File: src/rtl/button_conditioner.sv
// button_conditioner: multi-channel push-button front end.
// Each raw button is synchronised, debounced on a shared sample tick and
// decoded into one-clk-wide press/release/short/long/repeat pulses.
//
// Ports:
//   clk            system clock
//   rst            synchronous active-high reset
//   pb_in          raw asynchronous button levels, 1 = pressed
//   level          debounced button level
//   press_pulse    1-cycle pulse on debounced rise
//   release_pulse  1-cycle pulse on debounced fall
//   short_pulse    1-cycle pulse on release before the long threshold
//   long_pulse     1-cycle pulse when the hold reaches LONG_TICKS
//   repeat_pulse   1-cycle pulse every REPEAT_TICKS while held after long
module button_conditioner #(
  parameter int unsigned N_CH         = 3,
  parameter int unsigned CLK_DIV      = 1000000,
  parameter int unsigned DB_SAMPLES   = 4,
  parameter int unsigned LONG_TICKS   = 100,
  parameter int unsigned REPEAT_TICKS = 20
) (
  input  logic            clk,
  input  logic            rst,
  input  logic [N_CH-1:0] pb_in,
  output logic [N_CH-1:0] level,
  output logic [N_CH-1:0] press_pulse,
  output logic [N_CH-1:0] release_pulse,
  output logic [N_CH-1:0] short_pulse,
  output logic [N_CH-1:0] long_pulse,
  output logic [N_CH-1:0] repeat_pulse
);

  localparam int unsigned DIV_W    = (CLK_DIV > 2) ? $clog2(CLK_DIV) : 1;
  localparam int unsigned HOLD_MAX = (LONG_TICKS > REPEAT_TICKS) ? LONG_TICKS : REPEAT_TICKS;
  localparam int unsigned HOLD_W   = $clog2(HOLD_MAX + 1);

  localparam logic [DIV_W-1:0]  DIV_LAST = DIV_W'(CLK_DIV - 1);
  localparam logic [HOLD_W-1:0] LONG_CNT = HOLD_W'(LONG_TICKS);
  localparam logic [HOLD_W-1:0] REP_CNT  = HOLD_W'(REPEAT_TICKS);
  localparam logic              REP_EN   = (REPEAT_TICKS != 0);

  typedef enum logic [1:0] {
    IDLE    = 2'd0,
    PRESSED = 2'd1,
    HELD    = 2'd2
  } state_t;

  logic [DIV_W-1:0]      div_cnt;
  logic                  tick;
  logic [N_CH-1:0]       sync1, sync2;
  logic [DB_SAMPLES-1:0] samp    [N_CH];
  logic [DB_SAMPLES-1:0] samp_nx [N_CH];
  logic [N_CH-1:0]       level_d;
  logic [N_CH-1:0]       rise;

  state_t                state_q  [N_CH];
  state_t                state_nx [N_CH];
  logic [HOLD_W-1:0]     hold_q   [N_CH];
  logic [HOLD_W-1:0]     hold_nx  [N_CH];
  logic [HOLD_W-1:0]     hold_inc [N_CH];
  logic [N_CH-1:0]       long_nx, short_nx, rep_nx;

  // Shared sample-tick prescaler
  assign tick = (div_cnt == DIV_LAST);

  always_ff @(posedge clk) begin
    if (rst || tick) div_cnt <= '0;
    else             div_cnt <= div_cnt + 1'b1;
  end

  always_comb begin
    for (int unsigned ch = 0; ch < N_CH; ch++) begin
      samp_nx[ch] = {samp[ch][DB_SAMPLES-2:0], sync2[ch]};
    end
  end

  // Level is decided from the post-shift sample vector so that it moves on
  // the same tick edge that completes the run of equal samples.
  always_ff @(posedge clk) begin
    if (rst) begin
      sync1 <= '0;
      sync2 <= '0;
      level <= '0;
      for (int unsigned ch = 0; ch < N_CH; ch++) samp[ch] <= '0;
    end else begin
      sync1 <= pb_in;
      sync2 <= sync1;
      if (tick) begin
        for (int unsigned ch = 0; ch < N_CH; ch++) begin
          samp[ch] <= samp_nx[ch];
          if (&samp_nx[ch])       level[ch] <= 1'b1;
          else if (~|samp_nx[ch]) level[ch] <= 1'b0;
        end
      end
    end
  end

  assign rise = level & ~level_d;

  always_ff @(posedge clk) begin
    if (rst) begin
      level_d       <= '0;
      press_pulse   <= '0;
      release_pulse <= '0;
    end else begin
      level_d       <= level;
      press_pulse   <= rise;
      release_pulse <= ~level & level_d;
    end
  end

  // Saturating hold counter increment
  always_comb begin
    for (int unsigned ch = 0; ch < N_CH; ch++) begin
      hold_inc[ch] = (&hold_q[ch]) ? hold_q[ch] : hold_q[ch] + 1'b1;
    end
  end

  // Level drop has priority over tick counting, so a fall on the threshold
  // tick edge is only seen one cycle later: long fires, short does not.
  always_comb begin
    long_nx  = '0;
    short_nx = '0;
    rep_nx   = '0;
    for (int unsigned ch = 0; ch < N_CH; ch++) begin
      state_nx[ch] = state_q[ch];
      hold_nx[ch]  = hold_q[ch];
      case (state_q[ch])
        IDLE: begin
          if (rise[ch]) begin
            state_nx[ch] = PRESSED;
            hold_nx[ch]  = '0;
          end
        end
        PRESSED: begin
          if (!level[ch]) begin
            short_nx[ch] = 1'b1;
            state_nx[ch] = IDLE;
          end else if (tick) begin
            if (hold_inc[ch] == LONG_CNT) begin
              long_nx[ch]  = 1'b1;
              state_nx[ch] = HELD;
              hold_nx[ch]  = '0;
            end else begin
              hold_nx[ch]  = hold_inc[ch];
            end
          end
        end
        HELD: begin
          if (!level[ch]) begin
            state_nx[ch] = IDLE;
          end else if (REP_EN && tick) begin
            if (hold_inc[ch] == REP_CNT) begin
              rep_nx[ch]  = 1'b1;
              hold_nx[ch] = '0;
            end else begin
              hold_nx[ch] = hold_inc[ch];
            end
          end
        end
        default: state_nx[ch] = IDLE;
      endcase
    end
  end

  always_ff @(posedge clk) begin
    if (rst) begin
      short_pulse  <= '0;
      long_pulse   <= '0;
      repeat_pulse <= '0;
      for (int unsigned ch = 0; ch < N_CH; ch++) begin
        state_q[ch] <= IDLE;
        hold_q[ch]  <= '0;
      end
    end else begin
      short_pulse  <= short_nx;
      long_pulse   <= long_nx;
      repeat_pulse <= rep_nx;
      for (int unsigned ch = 0; ch < N_CH; ch++) begin
        state_q[ch] <= state_nx[ch];
        hold_q[ch]  <= hold_nx[ch];
      end
    end
  end

endmodule
File: config.mk
export PLATFORM = ihp-sg13g2
export DESIGN_NAME = button_conditioner
export DESIGN_NICKNAME = d
export VERILOG_FILES = /design/src/rtl/button_conditioner.sv
export SDC_FILE = /design/constraint.sdc
export NUM_CORES = 1
export LEC_CHECK = 0
export ABC_AREA = 1
export BUFFER_PORTS_ARGS = -buffer_cell sg13g2_buf_2
export CORE_MARGIN = 30
export CORE_UTILIZATION = 50
export CTS_CLUSTER_SIZE = 7
export DETAILED_ROUTE_END_ITERATION = 8
export HOLD_SLACK_MARGIN = 0.08
export PLACE_DENSITY_LB_ADDON = 0.12
export SYNTH_ARGS = -nofsm -noshare
export SYNTH_HDL_FRONTEND = slang
export SYNTH_SLANG_ARGS = --single-unit
File: constraint.sdc
create_clock -name clk -period 3.7 [get_ports clk]
set_clock_uncertainty 0.05 [all_clocks]
set_input_delay 0.74 -clock clk [delete_from_list [all_inputs] [get_ports clk]]
set_output_delay 0.74 -clock clk [all_outputs]
set_load 0.1 [all_outputs]
File: ihp-sg13g2_excerpts/config.mk
# From ihp-sg13g2/config.mk (excerpt)
# A value set with ?= is a default, which the design's own settings replace.
export DONT_USE_CELLS += \
sg13g2_lgcp_1 \
sg13g2_sighold \
sg13g2_slgcp_1 \
sg13g2_dfrbp_2
export CORE_MARGIN ?= 17.5
export PLACE_DENSITY ?= 0.65
export MIN_ROUTING_LAYER    ?= Metal2
export MAX_ROUTING_LAYER    ?= Metal5
File: ihp-sg13g2_excerpts/tech.lef
# From ihp-sg13g2/lef/sg13g2_tech.lef (excerpt)
LAYER Metal2
  TYPE ROUTING ;
  DIRECTION VERTICAL ;
  PITCH 0.48 ;
  WIDTH 0.20 ;
END Metal2
LAYER Metal3
  TYPE ROUTING ;
  DIRECTION HORIZONTAL ;
  PITCH 0.42 ;
  WIDTH 0.20 ;
END Metal3
LAYER Metal4
  TYPE ROUTING ;
  DIRECTION VERTICAL ;
  PITCH 0.48 ;
  WIDTH 0.20 ;
END Metal4
LAYER Metal5
  TYPE ROUTING ;
  DIRECTION HORIZONTAL ;
  PITCH 0.42 ;
  WIDTH 0.20 ;
END Metal5
# From ihp-sg13g2/lef/sg13g2_stdcell.lef (excerpt)
SITE CoreSite
  CLASS CORE ;
  SIZE 0.48 BY 3.78 ;
END CoreSite
File: ihp-sg13g2_excerpts/setRC.tcl
# From ihp-sg13g2/setRC.tcl (excerpt)
# Resistance in kohm and capacitance in pF, per um of wire. Final timing uses extracted values instead.
set_layer_rc -layer Metal2 -resistance 2.53519E-03 -capacitance 1.69121E-04
set_layer_rc -layer Metal3 -resistance 1.54329E-03 -capacitance 1.82832E-04
set_layer_rc -layer Metal4 -resistance 6.31424E-04 -capacitance 1.66454E-04
set_layer_rc -layer Metal5 -resistance 6.84051E-04 -capacitance 8.57431E-05
set_wire_rc -signal -resistance 2.07259E-03 -capacitance 1.73072E-04
set_wire_rc -clock -resistance 2.48603E-03 -capacitance 1.44812E-04
File: ihp-sg13g2_excerpts/cells.lib
/* Excerpt of the cell library that the flow read, with its values unchanged. It holds, for a
   selection of cell families, the type with the most instances after synthesis of the first run.
   Some cells of the worst setup path after synthesis of the first run are included. Delay tables
   are given for some arcs of that path. Everything else is left out. */
/* ihp-sg13g2/lib/sg13g2_stdcell_typ_1p20V_25C.lib */
library (sg13g2_stdcell_typ_1p20V_25C) {
  delay_model : table_lookup;
  capacitive_load_unit (1,pf);
  leakage_power_unit : "1pW";
  time_unit : "1ns";
  voltage_unit : "1V";
  input_threshold_pct_fall : 50;
  input_threshold_pct_rise : 50;
  nom_temperature : 25;
  nom_voltage : 1.2;
  output_threshold_pct_fall : 50;
  output_threshold_pct_rise : 50;
  slew_lower_threshold_pct_fall : 20;
  slew_lower_threshold_pct_rise : 20;
  slew_upper_threshold_pct_fall : 80;
  slew_upper_threshold_pct_rise : 80;
  operating_conditions (sg13g2_stdcell_typ_1p20V_25C) {
    process : 1;
    temperature : 25;
    voltage : 1.2;
  }
  lu_table_template (TIMING_DELAY_7x7ds1) {
    variable_1 : input_net_transition;
    variable_2 : total_output_net_capacitance;
  }
  cell (sg13g2_dfrbpq_1) {
    area : 48.9888;
    cell_leakage_power : 510.516;
    pin (Q) {
      direction : "output";
      function : "IQ";
      max_capacitance : 0.3;
      timing () {
        related_pin : "CLK";
        timing_sense : non_unate;
        timing_type : rising_edge;
        cell_rise (TIMING_DELAY_7x7ds1) {
          index_1 ("0.0186, 0.0966, 0.174, 0.3294, 0.6408, 1.263, 2.5074");
          index_2 ("0.001, 0.0234, 0.039, 0.0648, 0.108, 0.18, 0.3");
          values ( \
            "0.156312, 0.221556, 0.264872, 0.336742, 0.456284, 0.655461, 0.98727", \
            "0.193883, 0.259702, 0.303134, 0.374646, 0.494267, 0.693571, 1.02603", \
            "0.219552, 0.28525, 0.328671, 0.400172, 0.519756, 0.718981, 1.05283", \
            "0.258003, 0.323679, 0.367198, 0.438686, 0.558207, 0.75734, 1.0894", \
            "0.313349, 0.378983, 0.422406, 0.494019, 0.613563, 0.812697, 1.14462", \
            "0.389671, 0.455303, 0.498808, 0.570266, 0.689911, 0.889149, 1.22102", \
            "0.492522, 0.55849, 0.601935, 0.673454, 0.793027, 0.992345, 1.32417" \
          );
        }
      }
    }
    pin (CLK) {
      direction : "input";
      capacitance : 0.00276968;
    }
    pin (D) {
      direction : "input";
      capacitance : 0.00141962;
    }
    pin (RESET_B) {
      direction : "input";
      capacitance : 0.00508666;
    }
    ff (IQ,IQN) {
      clear : "RESET_B'";
      clocked_on : "CLK";
      next_state : "D";
    }
  }
  cell (sg13g2_inv_1) {
    area : 5.4432;
    cell_leakage_power : 63.0032;
    pin (Y) {
      direction : "output";
      function : "!(A)";
      max_capacitance : 0.3;
    }
    pin (A) {
      direction : "input";
      capacitance : 0.00286745;
    }
  }
  cell (sg13g2_nand4_1) {
    area : 10.8864;
    pin (Y) {
      direction : "output";
      function : "!(A*B*C*D)";
      max_capacitance : 0.3;
      timing () {
        related_pin : "A";
        timing_sense : negative_unate;
        timing_type : combinational;
        cell_fall (TIMING_DELAY_7x7ds1) {
          index_1 ("0.0186, 0.0966, 0.174, 0.3294, 0.6408, 1.263, 2.5074");
          index_2 ("0.001, 0.0234, 0.039, 0.0648, 0.108, 0.18, 0.3");
          values ( \
            "0.0571422, 0.23621, 0.358715, 0.560983, 0.899797, 1.46363, 2.40448", \
            "0.0832838, 0.269501, 0.392465, 0.595222, 0.934148, 1.49842, 2.43911", \
            "0.101703, 0.302745, 0.426483, 0.629321, 0.968394, 1.53301, 2.47339", \
            "0.128065, 0.362824, 0.492718, 0.69756, 1.03638, 1.60097, 2.54196", \
            "0.166688, 0.458366, 0.607765, 0.829731, 1.17673, 1.74079, 2.68016", \
            "0.222943, 0.598115, 0.783269, 1.04512, 1.43144, 2.02012, 2.9652", \
            "0.306275, 0.798252, 1.03454, 1.36326, 1.83016, 2.50546, 3.51282" \
          );
        }
      }
    }
    pin (A) {
      direction : "input";
      capacitance : 0.00287103;
    }
    pin (B) {
      direction : "input";
      capacitance : 0.00301034;
    }
    pin (C) {
      direction : "input";
      capacitance : 0.00302907;
    }
    pin (D) {
      direction : "input";
      capacitance : 0.00299934;
    }
  }
  cell (sg13g2_nor2_1) {
    area : 7.2576;
    cell_leakage_power : 82.9235;
    pin (Y) {
      direction : "output";
      function : "!(A+B)";
      max_capacitance : 0.3;
    }
    pin (A) {
      direction : "input";
      capacitance : 0.00304068;
    }
    pin (B) {
      direction : "input";
      capacitance : 0.00291906;
    }
  }
  cell (sg13g2_nor2b_2) {
    area : 12.7008;
    pin (Y) {
      direction : "output";
      function : "!(A+!B_N)";
      max_capacitance : 0.6;
      timing () {
        related_pin : "B_N";
        timing_sense : positive_unate;
        timing_type : combinational;
        cell_rise (TIMING_DELAY_7x7ds1) {
          index_1 ("0.0186, 0.0966, 0.174, 0.3294, 0.6408, 1.263, 2.5074");
          index_2 ("0.001, 0.0468, 0.078, 0.1296, 0.216, 0.36, 0.6");
          values ( \
            "0.0785573, 0.213982, 0.30378, 0.452294, 0.700361, 1.11411, 1.80351", \
            "0.116584, 0.252127, 0.34221, 0.490906, 0.739416, 1.15316, 1.84362", \
            "0.14183, 0.278166, 0.368214, 0.51686, 0.765546, 1.17908, 1.86885", \
            "0.178896, 0.316831, 0.406917, 0.555457, 0.803968, 1.21797, 1.90772", \
            "0.230183, 0.372619, 0.462722, 0.611102, 0.859727, 1.27363, 1.96328", \
            "0.299348, 0.451771, 0.541562, 0.690273, 0.938432, 1.35275, 2.04218", \
            "0.39223, 0.563752, 0.653312, 0.801278, 1.05065, 1.46385, 2.15312" \
          );
        }
      }
    }
    pin (A) {
      direction : "input";
      capacitance : 0.00567165;
    }
    pin (B_N) {
      direction : "input";
      capacitance : 0.00268047;
    }
  }
}
# Yosys cells after proc, flatten, opt, wreduce, memory -nomap -nowiden
# Memories as Yosys holds them, arrays and structs flattened.
# Cells that the tools add are included.
totals:
  memories: 3
  in_bits: 5
  regBits: 47
  word_cells: 164
  ramBits: 39
  output_inout_bits: 18
classes:
  n_addsub: 4
  n_mux: 75
  reduce_logical: 25
  n_bitwise: 23
  eq_ne: 16
mem_list:
  columns: ["name", "depth", "width", "read_ports", "rd_clocked_by_memory_dff", "wr", "line", "rtl"]
  rows:
  - ["hold_q", 3, 7, 3, 0, 3, "58", "logic [HOLD_W-1:0] hold_q [N_CH];"]
  - ["samp", 3, 4, 3, 0, 3, "51", "logic [DB_SAMPLES-1:0] samp [N_CH];"]
  - ["state_q", 3, 2, 3, 0, 3, "56", "state_t state_q [N_CH];"]
ops:
  columns: ["operator", "count"]
  rows:
  - ["two-way mux 7 bit", 27]
  - ["case mux 7 bit (3 select lines)", 3]
  - ["two-way mux 2 bit", 18]
  - ["OR reduction 4 bit", 9]
  - ["adder 7 x 1 -> 7 bit, second input constant", 3]
  - ["== test 7 x 5 -> 1 bit, second input constant", 3]
  - ["== test 7 bit, second input constant", 3]
  - ["two-way mux 1 bit", 21]
  - ["AND reduction 7 bit", 3]
  - ["adder 20 x 1 -> 20 bit, second input constant", 1]
  - ["== test 20 bit, second input constant", 1]
  - ["case mux 2 bit (3 select lines)", 3]
  - ["two-way mux 4 bit", 3]
  - ["AND reduction 4 bit", 3]
  - ["NOT 1 bit", 10]
  - ["bitwise OR 1 bit", 9]
  - ["AND 3 bit", 2]
  - ["== test 2 x 1 -> 1 bit, second input constant", 3]
  - ["== test 2 bit, second input constant", 3]
  - ["logical NOT 2 bit", 3]
  - ["inequality test 2 bit, second input constant", 3]
  - ["NOT 3 bit", 2]
  - ["AND reduction 2 bit", 3]
  - ["OR reduction 2 bit", 3]
  - ["logical OR 1 bit", 1]

# Longest topological paths before layout
# Gate-level depths: netlist of the first run.
depth:
  depth_word: 8
  ltp_mapped: 14
  depth_no_buf: 14

# Worst setup path after synthesis of the first run
# OpenSTA, ideal clock, no wires.
synth_timing:
  path_kind: "register to register"
  from: "reg div_cnt[0]"
  to: "reg div_cnt[19]"
  path_slack_ps: 2100
  setup_time_ps: 120
  stages_incl_launch_ff: 12
  synth_period_minus_slack_ps: 1600
  t_arrival_ps: 1429
  required_ps: 3530
  n_path_buf: 0
  cell_sequence: "dfrbpq_1 nand2_2 nor3_2 nand4_1 nor3_2 nand3_1 nor3_2 nand3_1 nor3_2 nand2_2 nand2b_2 nor2b_2"
synth_via:
  elab_chain_cells: 2
  elab_cells_between_ends: 3
  cone_classes: "1 x add/sub; 1 x eq/ne; 1 x reduce/logical"
synth_rtl:
  columns: ["item", "line", "rtl"]
  rows:
  - ["from (decl)", "48", "logic [DIV_W-1:0] div_cnt;"]
  - ["from (signal assigned)", "68", "else div_cnt <= div_cnt + 1'b1;"]
  - ["parallel branches: the longest is 2 deep, another holds adder 20 x 1 -> 20 bit", null, null]
# Parallel ways; which one is timed is not known.
# A chain may end at the register's enable or synchronous reset.

# The excerpt's cells in the synthesized netlist of the first run
synth_cell_usage:
  columns: ["cell", "count", "total_area_um2"]
  rows:
  - ["dfrbpq_1", 83, 4066.1]
  - ["nor2_1", 75, 544.3]
  - ["inv_1", 66, 359.3]
  - ["nand4_1", 12, 130.6]
  - ["nor2b_2", 1, 12.7]
  - ["other types (21)", 231, 2115.5]
  - ["total", 468, 7228.5]

# Worst setup path after synthesis of the first run, arc by arc
# OpenSTA, ideal clock, no wires.
synth_path_start:
  path_kind: "register to register"
  launch_clk_at_ns: 0.0000
synth_arcs:
  columns: ["cell", "arc", "edges", "in_slew_ns", "fanout", "output_load_pF", "cell_delay_ns"]
  rows:
  - ["dfrbpq_1", "CLK -> Q", "rise -> rise", 0.0000, 3, 0.0117, 0.1785]
  - ["nand2_2", "A -> Y", "rise -> fall", 0.0583, 3, 0.0111, 0.0628]
  - ["nor3_2", "C -> Y", "fall -> rise", 0.0514, 4, 0.0118, 0.1055]
  - ["nand4_1", "A -> Y", "rise -> fall", 0.1132, 3, 0.0111, 0.1723]
  - ["nor3_2", "C -> Y", "fall -> rise", 0.1647, 4, 0.0118, 0.1358]
  - ["nand3_1", "A -> Y", "rise -> fall", 0.1285, 3, 0.0111, 0.1460]
  - ["nor3_2", "C -> Y", "fall -> rise", 0.1278, 4, 0.0118, 0.1272]
  - ["nand3_1", "A -> Y", "rise -> fall", 0.1235, 3, 0.0137, 0.1623]
  - ["nor3_2", "C -> Y", "fall -> rise", 0.1462, 4, 0.0151, 0.1478]
  - ["nand2_2", "A -> Y", "rise -> fall", 0.1450, 2, 0.0078, 0.0762]
  - ["nand2b_2", "B -> Y", "fall -> rise", 0.0566, 1, 0.0027, 0.0322]
  - ["nor2b_2", "B_N -> Y", "rise -> rise", 0.0252, 1, 0.0014, 0.0830]
synth_capture:
  t_arrival_ns: 1.4294
  required_ns: 3.5296
  path_slack_ns: 2.1002

==> flow_summary.json, run 1 <==
{
  "cts_sinks": 83,
  "drtAntennaViolNets": 0,
  "cts_setup_buffers": 0,
  "maxCapViolCount": 0,
  "swShare_pct": 14.8,
  "htreeDepth": 4,
  "synth_cell_type_count": 26,
  "grt_util_all_layers_pct": 5.04,
  "num_vias": 3327,
  "seqPwrFrac_pct": 66.5,
  "finalSetupViolations": 0,
  "netlist_area_mm2": 0.00723,
  "violations": "fanout limit",
  "coreArea_mm2": 0.0140,
  "area_growth_syn_to_layout_pct": 18.0,
  "final-max-slew-violation-count": 0,
  "register_area_mm2": 0.00407,
  "tightest_slew_ps": 391,
  "utilization_pct": 60.9,
  "slowest_delay_ps": 330,
  "drc": 0,
  "clock_power_share_pct": 31.4,
  "syn_inst": 468,
  "synth-seq-cells": 83,
  "cts-resized-gates": 0,
  "max_slew_margin_pct": 84.4,
  "multi_input_area_mm2": 0.00274,
  "fin_nets": 602,
  "die_y_um": 180,
  "rsz0062_at_grt": "no",
  "required_ps": 3850,
  "viasPerCell": 5.47,
  "period_minus_slack_ps": 1970,
  "yosys_warnings": 3,
  "status": "complete, but fails checks",
  "ir_drop_mv": 1.94,
  "cts_buffer_depth": 2,
  "grt_pass1_wl_mm": 19.5,
  "fillers": 737,
  "ios": 23,
  "ys.flop_type": "dfrbpq_1",
  "cp_max_fo": 7,
  "insertion_delay_ps": 340,
  "drive_above_1_share_pct": 8.39,
  "p_leak_uw": 0.378,
  "comb_power_share_pct": 2.1,
  "rrSetupSlack_ps": 1730,
  "drt_iter0_drc": 157,
  "hold_violations": 0,
  "p_switching_uw": 273,
  "grt_max_degree": 17,
  "start_kind": "register",
  "path_clk_slew_ps": 30,
  "min_path_type": "reg2reg",
  "grt_overflow": 0,
  "root_buffer": "buf_4",
  "crit_chain": "nand2_2 -> nor3_2 -> nand2_1 -> inv_1 -> nand2_1 -> nor2_1 -> nand4_1 -> o21ai_1 -> nand2_1 -> inv_2 -> buf_1 -> nor2_1 -> nor3_1",
  "antenna_found_initial": 0,
  "initial_utilization_pct": 51.6,
  "path_class": "reg2reg",
  "finalWirelength_mm": 11.5,
  "nWellTaps": 0,
  "clock.fmax_mhz": 508,
  "finalSetupTns_ps": 0,
  "grt_pass1_vias": 3357,
  "final_cell_mix": "83 x dfrbpq_1, 83 x tiehi, 79 x inv_1",
  "row_count": 31,
  "hpwlAfterDp_mm": 8.96,
  "arrival_ps": 2120,
  "hold_buffers": 0,
  "seq_area_frac_synth_pct": 56.3,
  "antenna_cells": 0,
  "first_pass_iters": 4,
  "port-buffer-count": 22,
  "cts_tree": "built",
  "die_w_um": 180,
  "drv_fanout": 1,
  "power_density_mw_per_mm2": 216,
  "gp_congestion": 0.496,
  "crit_top_cell": "nand2_1",
  "wl_per_cell_um": 19.0,
  "cts_buffers": 17,
  "cp_slowest_cell": "nand4_1",
  "p_int_uw": 1570,
  "dieArea_mm2": 0.0325,
  "end_kind": "register",
  "avgSynthCellArea_um2": 15.4,
  "min_period_over_period_pct": 53.2
}
-- synth_stat cells (5+ instances only) --
master / count / area, µm²
dfrbpq_1: 83 / 4070
nor2_1: 75 / 544
inv_1: 66 / 359
nand2_1: 55 / 399
nor3_1: 38 / 345
o21ai_1: 33 / 299
a21oi_1: 32 / 290
nand4_1: 12 / 131
nor4_1: 12 / 131
nand3_1: 10 / 90.7
nor2b_1: 10 / 90.7
a21o_1: 9 / 114
buf_1: 5 / 36.3
nand2b_1: 5 / 45.4
-- sequential cells by signal (all words and copies together), names as in the netlist, 6 cells and up --
| name | cells |
|---|---|
| hold_q | 21 |
| div_cnt | 20 |
| samp | 9 |
| state_q | 6 |
-- path summary, 6_finish.rpt --
| path | start | endpoint | cells past startpoint |
|---|---|---|---|
| max | div_cnt[0]$_SDFF_PP0_ | hold_q[0][15]$_SDFFE_PP0P_ | 13 |
| min | level_d[2]$_SDFF_PP0_ | press_pulse[2]$_SDFF_PP0_ | 1 |
| max reg2reg | div_cnt[0]$_SDFF_PP0_ | hold_q[0][15]$_SDFFE_PP0P_ | 13 |
| min reg2reg | level_d[2]$_SDFF_PP0_ | press_pulse[2]$_SDFF_PP0_ | 1 |
-- metal layers --
metal / global-route usage, % / vias to the layer above / wire length [µm] / share of wire (%)
Metal5: 0 / - / 0 / 0
Metal4: 0 / 0 / 362 / 3.1
Metal3: 8.06 / 76 / 5150 / 45
Metal2: 12.6 / 1453 / 6030 / 52
Metal1: - / 1798 / - / -
-- kinds of logic after synthesis --
| logic type | share of synthesized area, % |
|---|---|
| AND/OR/NAND/NOR | 26.8 |
| flip-flops | 56.3 |
| AO/OA/AOI/OAI | 10.0 |
| buffers and inverters | 5.77 |
| XOR/XNOR | 1.00 |
| other | 0.100 |
-- per-stage QoR --
| step | instance area, µm² | hold WS (ps) | total power (µW) | setup WS, ps | instances |
|---|---|---|---|---|---|
| global route | 8530 | 212 | 1890 | 1430 | 608 |
| floorplan | 7820 | 182 | 1260 | 2100 | 550 |
| detailed placement | 8070 | 192 | 1270 | 1640 | 578 |
| CTS | 8530 | 205 | 1850 | 1690 | 608 |
| global placement | 8070 | 191 | 1270 | 1760 | 578 |
| finish | 8530 | 203 | 1840 | 1730 | 608 |
-- power by group through the flow --
| stage | clock [µW] | sequential (µW) | combinational (µW) |
|---|---|---|---|
| 2_1_floorplan | 0 | 1240 | 25.7 |
| 3_3_place_gp | 0 | 1240 | 35.7 |
| 3_5_place_dp | 0 | 1240 | 36.7 |
| 4_1_cts | 590 | 1220 | 36.8 |
| 5_1_grt | 626 | 1220 | 44.5 |
| 6_report | 578 | 1220 | 38.2 |
-- worst max-delay path: cells and delay by family, from the launching register on --
family / cells / cell delay (ps)
buffers and inverters: 3 / 290
AO/OA/AOI/OAI: 1 / 180
AND/OR/NAND/NOR: 9 / 1090
flip-flops: 1 / 200
-- final cells by class --
cell class / instances / area share, %
multi-input combinational: 310 / 32.1
clock buffer: 17 / 4.59
timing repair buffer: 33 / 3.28
sequential: 83 / 47.7
clock inverter: 13 / 0.830
inverter: 69 / 4.47
tie: 83 / 7.06
No activity file was read; power rests on OpenSTA's default activity.
==> run 2, diff against run 1 <==
Clock period 3.7 ns to 1.6 ns, I/O delays scaled along.
==> flow_summary.json, run 2 (synthesized netlist as in run 1, its figures left out) <==
{
  "finalWirelength_mm": 12.1,
  "grt_util_all_layers_pct": 5.04,
  "layout_commonest_cell": "tiehi",
  "hold_path_end": "samp[0][9]$_SDFFCE_PN0P_",
  "drt_iter0_drc": 124,
  "top_regs": "hold_q (21), div_cnt (20), samp (9)",
  "drv_fanout": 1,
  "cts_tree": "built",
  "rr_startpoint": "div_cnt[1]$_SDFF_PP0_",
  "gp_congestion": 0.493,
  "cts_buffers": 17,
  "drive_above_1_share_pct": 13.8,
  "nWellTaps": 0,
  "period_minus_slack_ps": 1610,
  "drc": 0,
  "fin_nets": 645,
  "clock.fmax_mhz": 619,
  "die_y_um": 180,
  "initial_utilization_pct": 51.6,
  "drtAntennaViolNets": 0,
  "clock_power_share_pct": 31.2,
  "violations": "fanout limit, setup timing",
  "path_class": "reg2reg",
  "area_growth_syn_to_layout_pct": 25.3,
  "coreArea_mm2": 0.0140,
  "comb_power_share_pct": 2.3,
  "rrSetupSlack_ps": -10,
  "seqPwrFrac_pct": 66.5,
  "finalSetupTns_ps": -14.7,
  "antenna_cells": 0,
  "cp_max_fo": 3,
  "antenna_found_initial": 0,
  "required_ps": 1760,
  "cts_buffer_depth": 2,
  "insertion_delay_ps": 330,
  "status": "complete, but fails checks",
  "root_buffer": "buf_4",
  "top_register": "hold_q",
  "port-buffer-count": 22,
  "max_slew_margin_pct": 91.2,
  "min-delay-start": "rst",
  "ir_drop_mv": 6.16,
  "p_switching_uw": 625,
  "final-max-slew-violation-count": 0,
  "die_w_um": 180,
  "dp_slack_ps": 11.2,
  "hpwlAfterDp_mm": 8.97,
  "hold_violations": 0,
  "p_leak_uw": 0.346,
  "grt_overflow": 0,
  "hold_depth": 4,
  "path_clk_slew_ps": 40,
  "swShare_pct": 14.7,
  "dieArea_mm2": 0.0325,
  "row_count": 31,
  "end_kind": "register",
  "wl_per_cell_um": 18.6,
  "worst_slack_ps": -14.7,
  "min_path_type": "in2reg",
  "finalSetupViolations": 1,
  "power_density_mw_per_mm2": 470,
  "final_cell_mix": "83 x tiehi, 76 x inv_1, 76 x dfrbpq_1",
  "fillers": 747,
  "largest_reg_flops": 21,
  "grt_max_degree": 17,
  "grt_pass1_wl_mm": 19.7,
  "grt_pass1_vias": 3454,
  "ios": 23,
  "arrival_ps": 1770,
  "start_kind": "register",
  "htreeDepth": 4,
  "num_vias": 3487,
  "p_int_uw": 3630,
  "worst_r2r_path_depth": 12,
  "first_pass_iters": 4,
  "regToRegEndpoint": "div_cnt[17]$_SDFF_PP0_",
  "rsz0062_at_grt": "yes",
  "viasPerCell": 5.36,
  "maxCapViolCount": 0,
  "min_period_over_period_pct": 101,
  "tightest_slew_ps": 221,
  "cts_sinks": 83
}
## run 2: changes by cell type in the layout (fill, tap and decap cells not counted), sizes merged
cell / before / now
buf: 50 / 90
dlygate4sd3: 0 / 3
## run 2: stage by stage
stage               std cells  hold slack (ps)  instance area, µm²  power [µW]  util [%]
floorplan                 550              182                7820        2920         -
global placement          598              189                8230        2940      58.8
detailed placement        598              195                8230        2950      58.8
CTS                       631              185                8750        4280      62.5
global route              651              173                9060        4380      64.7
finish                    651              195                9060        4260      64.7
## run 2: timing repair
action	in CTS	in global routing
hold endpoints to repair	3	0
hold buffers	3	0
resized for setup	2	38
setup endpoints to repair	2	41
pin swaps	0	16
cloned	0	0
setup buffers	0	21
## run 2: worst max-delay path by stage
stage,startpoint,end,slack [ps]
after floorplan,div_cnt[0]$_SDFF_PP0_,div_cnt[19]$_SDFF_PP0_,0.2
final,div_cnt[1]$_SDFF_PP0_,div_cnt[17]$_SDFF_PP0_,-10
after detailed placement,div_cnt[0]$_SDFF_PP0_,div_cnt[17]$_SDFF_PP0_,10
after CTS,hold_q[0][7]$_SDFFE_PP0P_,state_q[0][3]$_SDFFE_PP0P_,5
after global routing,div_cnt[1]$_SDFF_PP0_,div_cnt[17]$_SDFF_PP0_,-140
after global placement,hold_q[0][0]$_SDFFE_PP0P_,state_q[0][0]$_SDFFE_PP0P_,70
## run 2: worst max-delay path, cell delays in order, from the launching register on
cell and delay (ps):
dfrbpq_2 200, nand2_2 80, nor3_2 120, nand4_1 160, nor3_2 120, nand3_1 130
nor3_2 100, nand3_1 150, buf_1 110, nor2_2 50, and2_1 100, nor2_1 40
nor3_1 90
## run 2: layout make-up
type / instances / area (µm²) / share of cell area [%]
clock inverter: 13 / 70.8 / 0.781
timing repair buffer: 76 / 659 / 7.27
sequential: 83 / 4080 / 45.0
tie: 83 / 602 / 6.65
clock buffer: 17 / 392 / 4.33
inverter: 69 / 397 / 4.39
multi-input combinational: 310 / 2860 / 31.6
## run 2: routing by layer
layer / global-route usage [%] / up-vias / wire, µm
Metal3: 8.23 / 87 / 5340
Metal2: 12.2 / 1509 / 6280
Metal5: 0 / - / 0
Metal1: - / 1891 / -
Metal4: 0.107 / 0 / 471
## run 2: power groups by stage
stage | Clock (µW) | Sequential, µW | Combinational, µW
after global placement | 0 | 2860 | 86.5
after floorplan | 0 | 2860 | 59.4
final | 1330 | 2830 | 99.9
after detailed placement | 0 | 2860 | 88.0
after global routing | 1430 | 2830 | 115
after CTS | 1360 | 2830 | 93.0
==> run 3, diff against run 2 <==
Settings changed: MAX_ROUTING_LAYER set to Metal4.
==> flow_summary.json, run 3 (synthesized netlist as in run 1, its figures left out) <==
{
  "p_int_uw": 3630,
  "end_kind": "register",
  "cp_max_fo": 4,
  "grt_pass1_vias": 3472,
  "viasPerCell": 5.35,
  "drv_fanout": 1,
  "cp_slowest_cell": "dfrbpq_2",
  "cts_tree": "built",
  "crit_start": "div_cnt[0]$_SDFF_PP0_",
  "gp_congestion": 0.608,
  "min-delay-start": "rst",
  "grt_pass1_wl_mm": 19.7,
  "hpwlAfterDp_mm": 8.97,
  "root_buffer": "buf_4",
  "die_w_um": 180,
  "initial_utilization_pct": 51.6,
  "postPlaceCellArea_mm2": 0.00823,
  "arrival_ps": 1760,
  "layout_commonest_cell": "tiehi",
  "tightest_slew_ps": 221,
  "htreeDepth": 4,
  "rr_startpoint": "div_cnt[0]$_SDFF_PP0_",
  "crit_chain": "nand2_2 -> nor3_2 -> nand4_1 -> nor3_2 -> nand3_1 -> nor3_2 -> nand3_1 -> nor3_2 -> nand2_2 -> nand2b_2 -> nor2b_2",
  "largest_reg_flops": 21,
  "worst_slack_ps": 10.5,
  "finalSetupViolations": 0,
  "fillers": 747,
  "final-max-slew-violation-count": 0,
  "port-buffer-count": 22,
  "cts_sinks": 83,
  "start_kind": "register",
  "min_path_type": "in2reg",
  "path_clk_slew_ps": 40,
  "period_minus_slack_ps": 1590,
  "cts_buffer_depth": 2,
  "required_ps": 1770,
  "hold_ws_ps": 195,
  "status": "complete, but fails checks",
  "ios": 23,
  "nWellTaps": 0,
  "path_class": "reg2reg",
  "wl_per_cell_um": 18.6,
  "num_vias": 3500,
  "clock_power_share_pct": 31.3,
  "first_pass_iters": 4,
  "cts_buffers": 17,
  "die_y_um": 180,
  "antenna_found_initial": 0,
  "slowest_delay_ps": 200,
  "grt_util_all_layers_pct": 6.98,
  "crit_top_cell": "nor3_2",
  "final_cell_mix": "83 x tiehi, 77 x dfrbpq_1, 76 x inv_1",
  "p_total_uw": 4260,
  "grt_overflow": 0,
  "coreArea_mm2": 0.0140,
  "drtAntennaViolNets": 0,
  "maxCapViolCount": 0,
  "drc": 0,
  "p_switching_uw": 631,
  "row_count": 31,
  "hold_violations": 0,
  "top_regs": "hold_q (21), div_cnt (20), samp (9)",
  "top_register": "hold_q",
  "ir_drop_mv": 6.17,
  "stdcell_area_mm2": 0.00909,
  "violations": "fanout limit",
  "clock.fmax_mhz": 629,
  "insertion_delay_ps": 340,
  "power_density_mw_per_mm2": 469,
  "drt_iter0_drc": 149,
  "swShare_pct": 14.8,
  "seqPwrFrac_pct": 66.4,
  "antenna_cells": 0,
  "dieArea_mm2": 0.0325,
  "min_period_over_period_pct": 99.3,
  "rsz0062_at_grt": "yes",
  "utilization_pct": 64.9,
  "dp_slack_ps": 11.2,
  "p_leak_uw": 0.345,
  "grt_max_degree": 17,
  "drive_above_1_share_pct": 14.2,
  "area_growth_syn_to_layout_pct": 25.7,
  "comb_power_share_pct": 2.3,
  "max_slew_margin_pct": 91.2,
  "fin_nets": 648,
  "finalWirelength_mm": 12.2
}
run 3: worst max-delay path: cells and delay by family (launching register included):
family           cells  cell delay [ps]
flip-flops           1              200
AND/OR/NAND/NOR     11             1220
run 3: power groups by stage:
| stage | clock network (µW) | registers, µW | logic [µW] |
|---|---|---|---|
| 6_report | 1330 | 2830 | 99.8 |
| 4_1_cts | 1360 | 2830 | 93.0 |
| 5_1_grt | 1430 | 2830 | 115 |
| 2_1_floorplan | 0 | 2860 | 59.4 |
| 3_3_place_gp | 0 | 2860 | 86.5 |
| 3_5_place_dp | 0 | 2860 | 88.0 |
run 3: layout make-up:
type / instances / area, µm² / area share (%)
sequential: 83 / 4080 / 44.9
multi-input combinational: 310 / 2860 / 31.5
timing repair buffer: 79 / 691 / 7.61
tie: 83 / 602 / 6.63
inverter: 69 / 394 / 4.33
clock buffer: 17 / 392 / 4.31
clock inverter: 13 / 70.8 / 0.779
run 3: what timing repair did:
item / 4_1_cts / 5_1_grt
setup buffers: 0 / 23
hold buffers: 3 / 0
hold endpoints to repair: 3 / 0
pin swaps: 0 / 18
gates resized for setup: 2 / 38
setup endpoints to repair: 2 / 39
run 3: routing by layer:
layer,vias up,track usage (%),routed length [µm]
Metal5,-,-,0
Metal2,1537,12.4,6540
Metal3,70,8.09,5350
Metal1,1893,-,-
Metal4,0,0.107,300
run 3: worst paths after layout:
| kind | cells after the start | slack (ps) | endpoint |
|---|---|---|---|
| worst max-delay path | 11 | 10 | div_cnt[19]$_SDFF_PP0_ |
| worst min-delay path | 4 | 190 | samp[0][9]$_SDFFCE_PN0P_ |
| worst max register to register | 11 | 10 | div_cnt[19]$_SDFF_PP0_ |
| worst min register to register | 1 | 190 | press_pulse[2]$_SDFF_PP0_ |
run 3: through the flow:
step	std cells	TNS (ps)
finish	654	0
global route	654	-946
CTS	631	0
detailed placement	598	0
global placement	598	0
floorplan	550	0
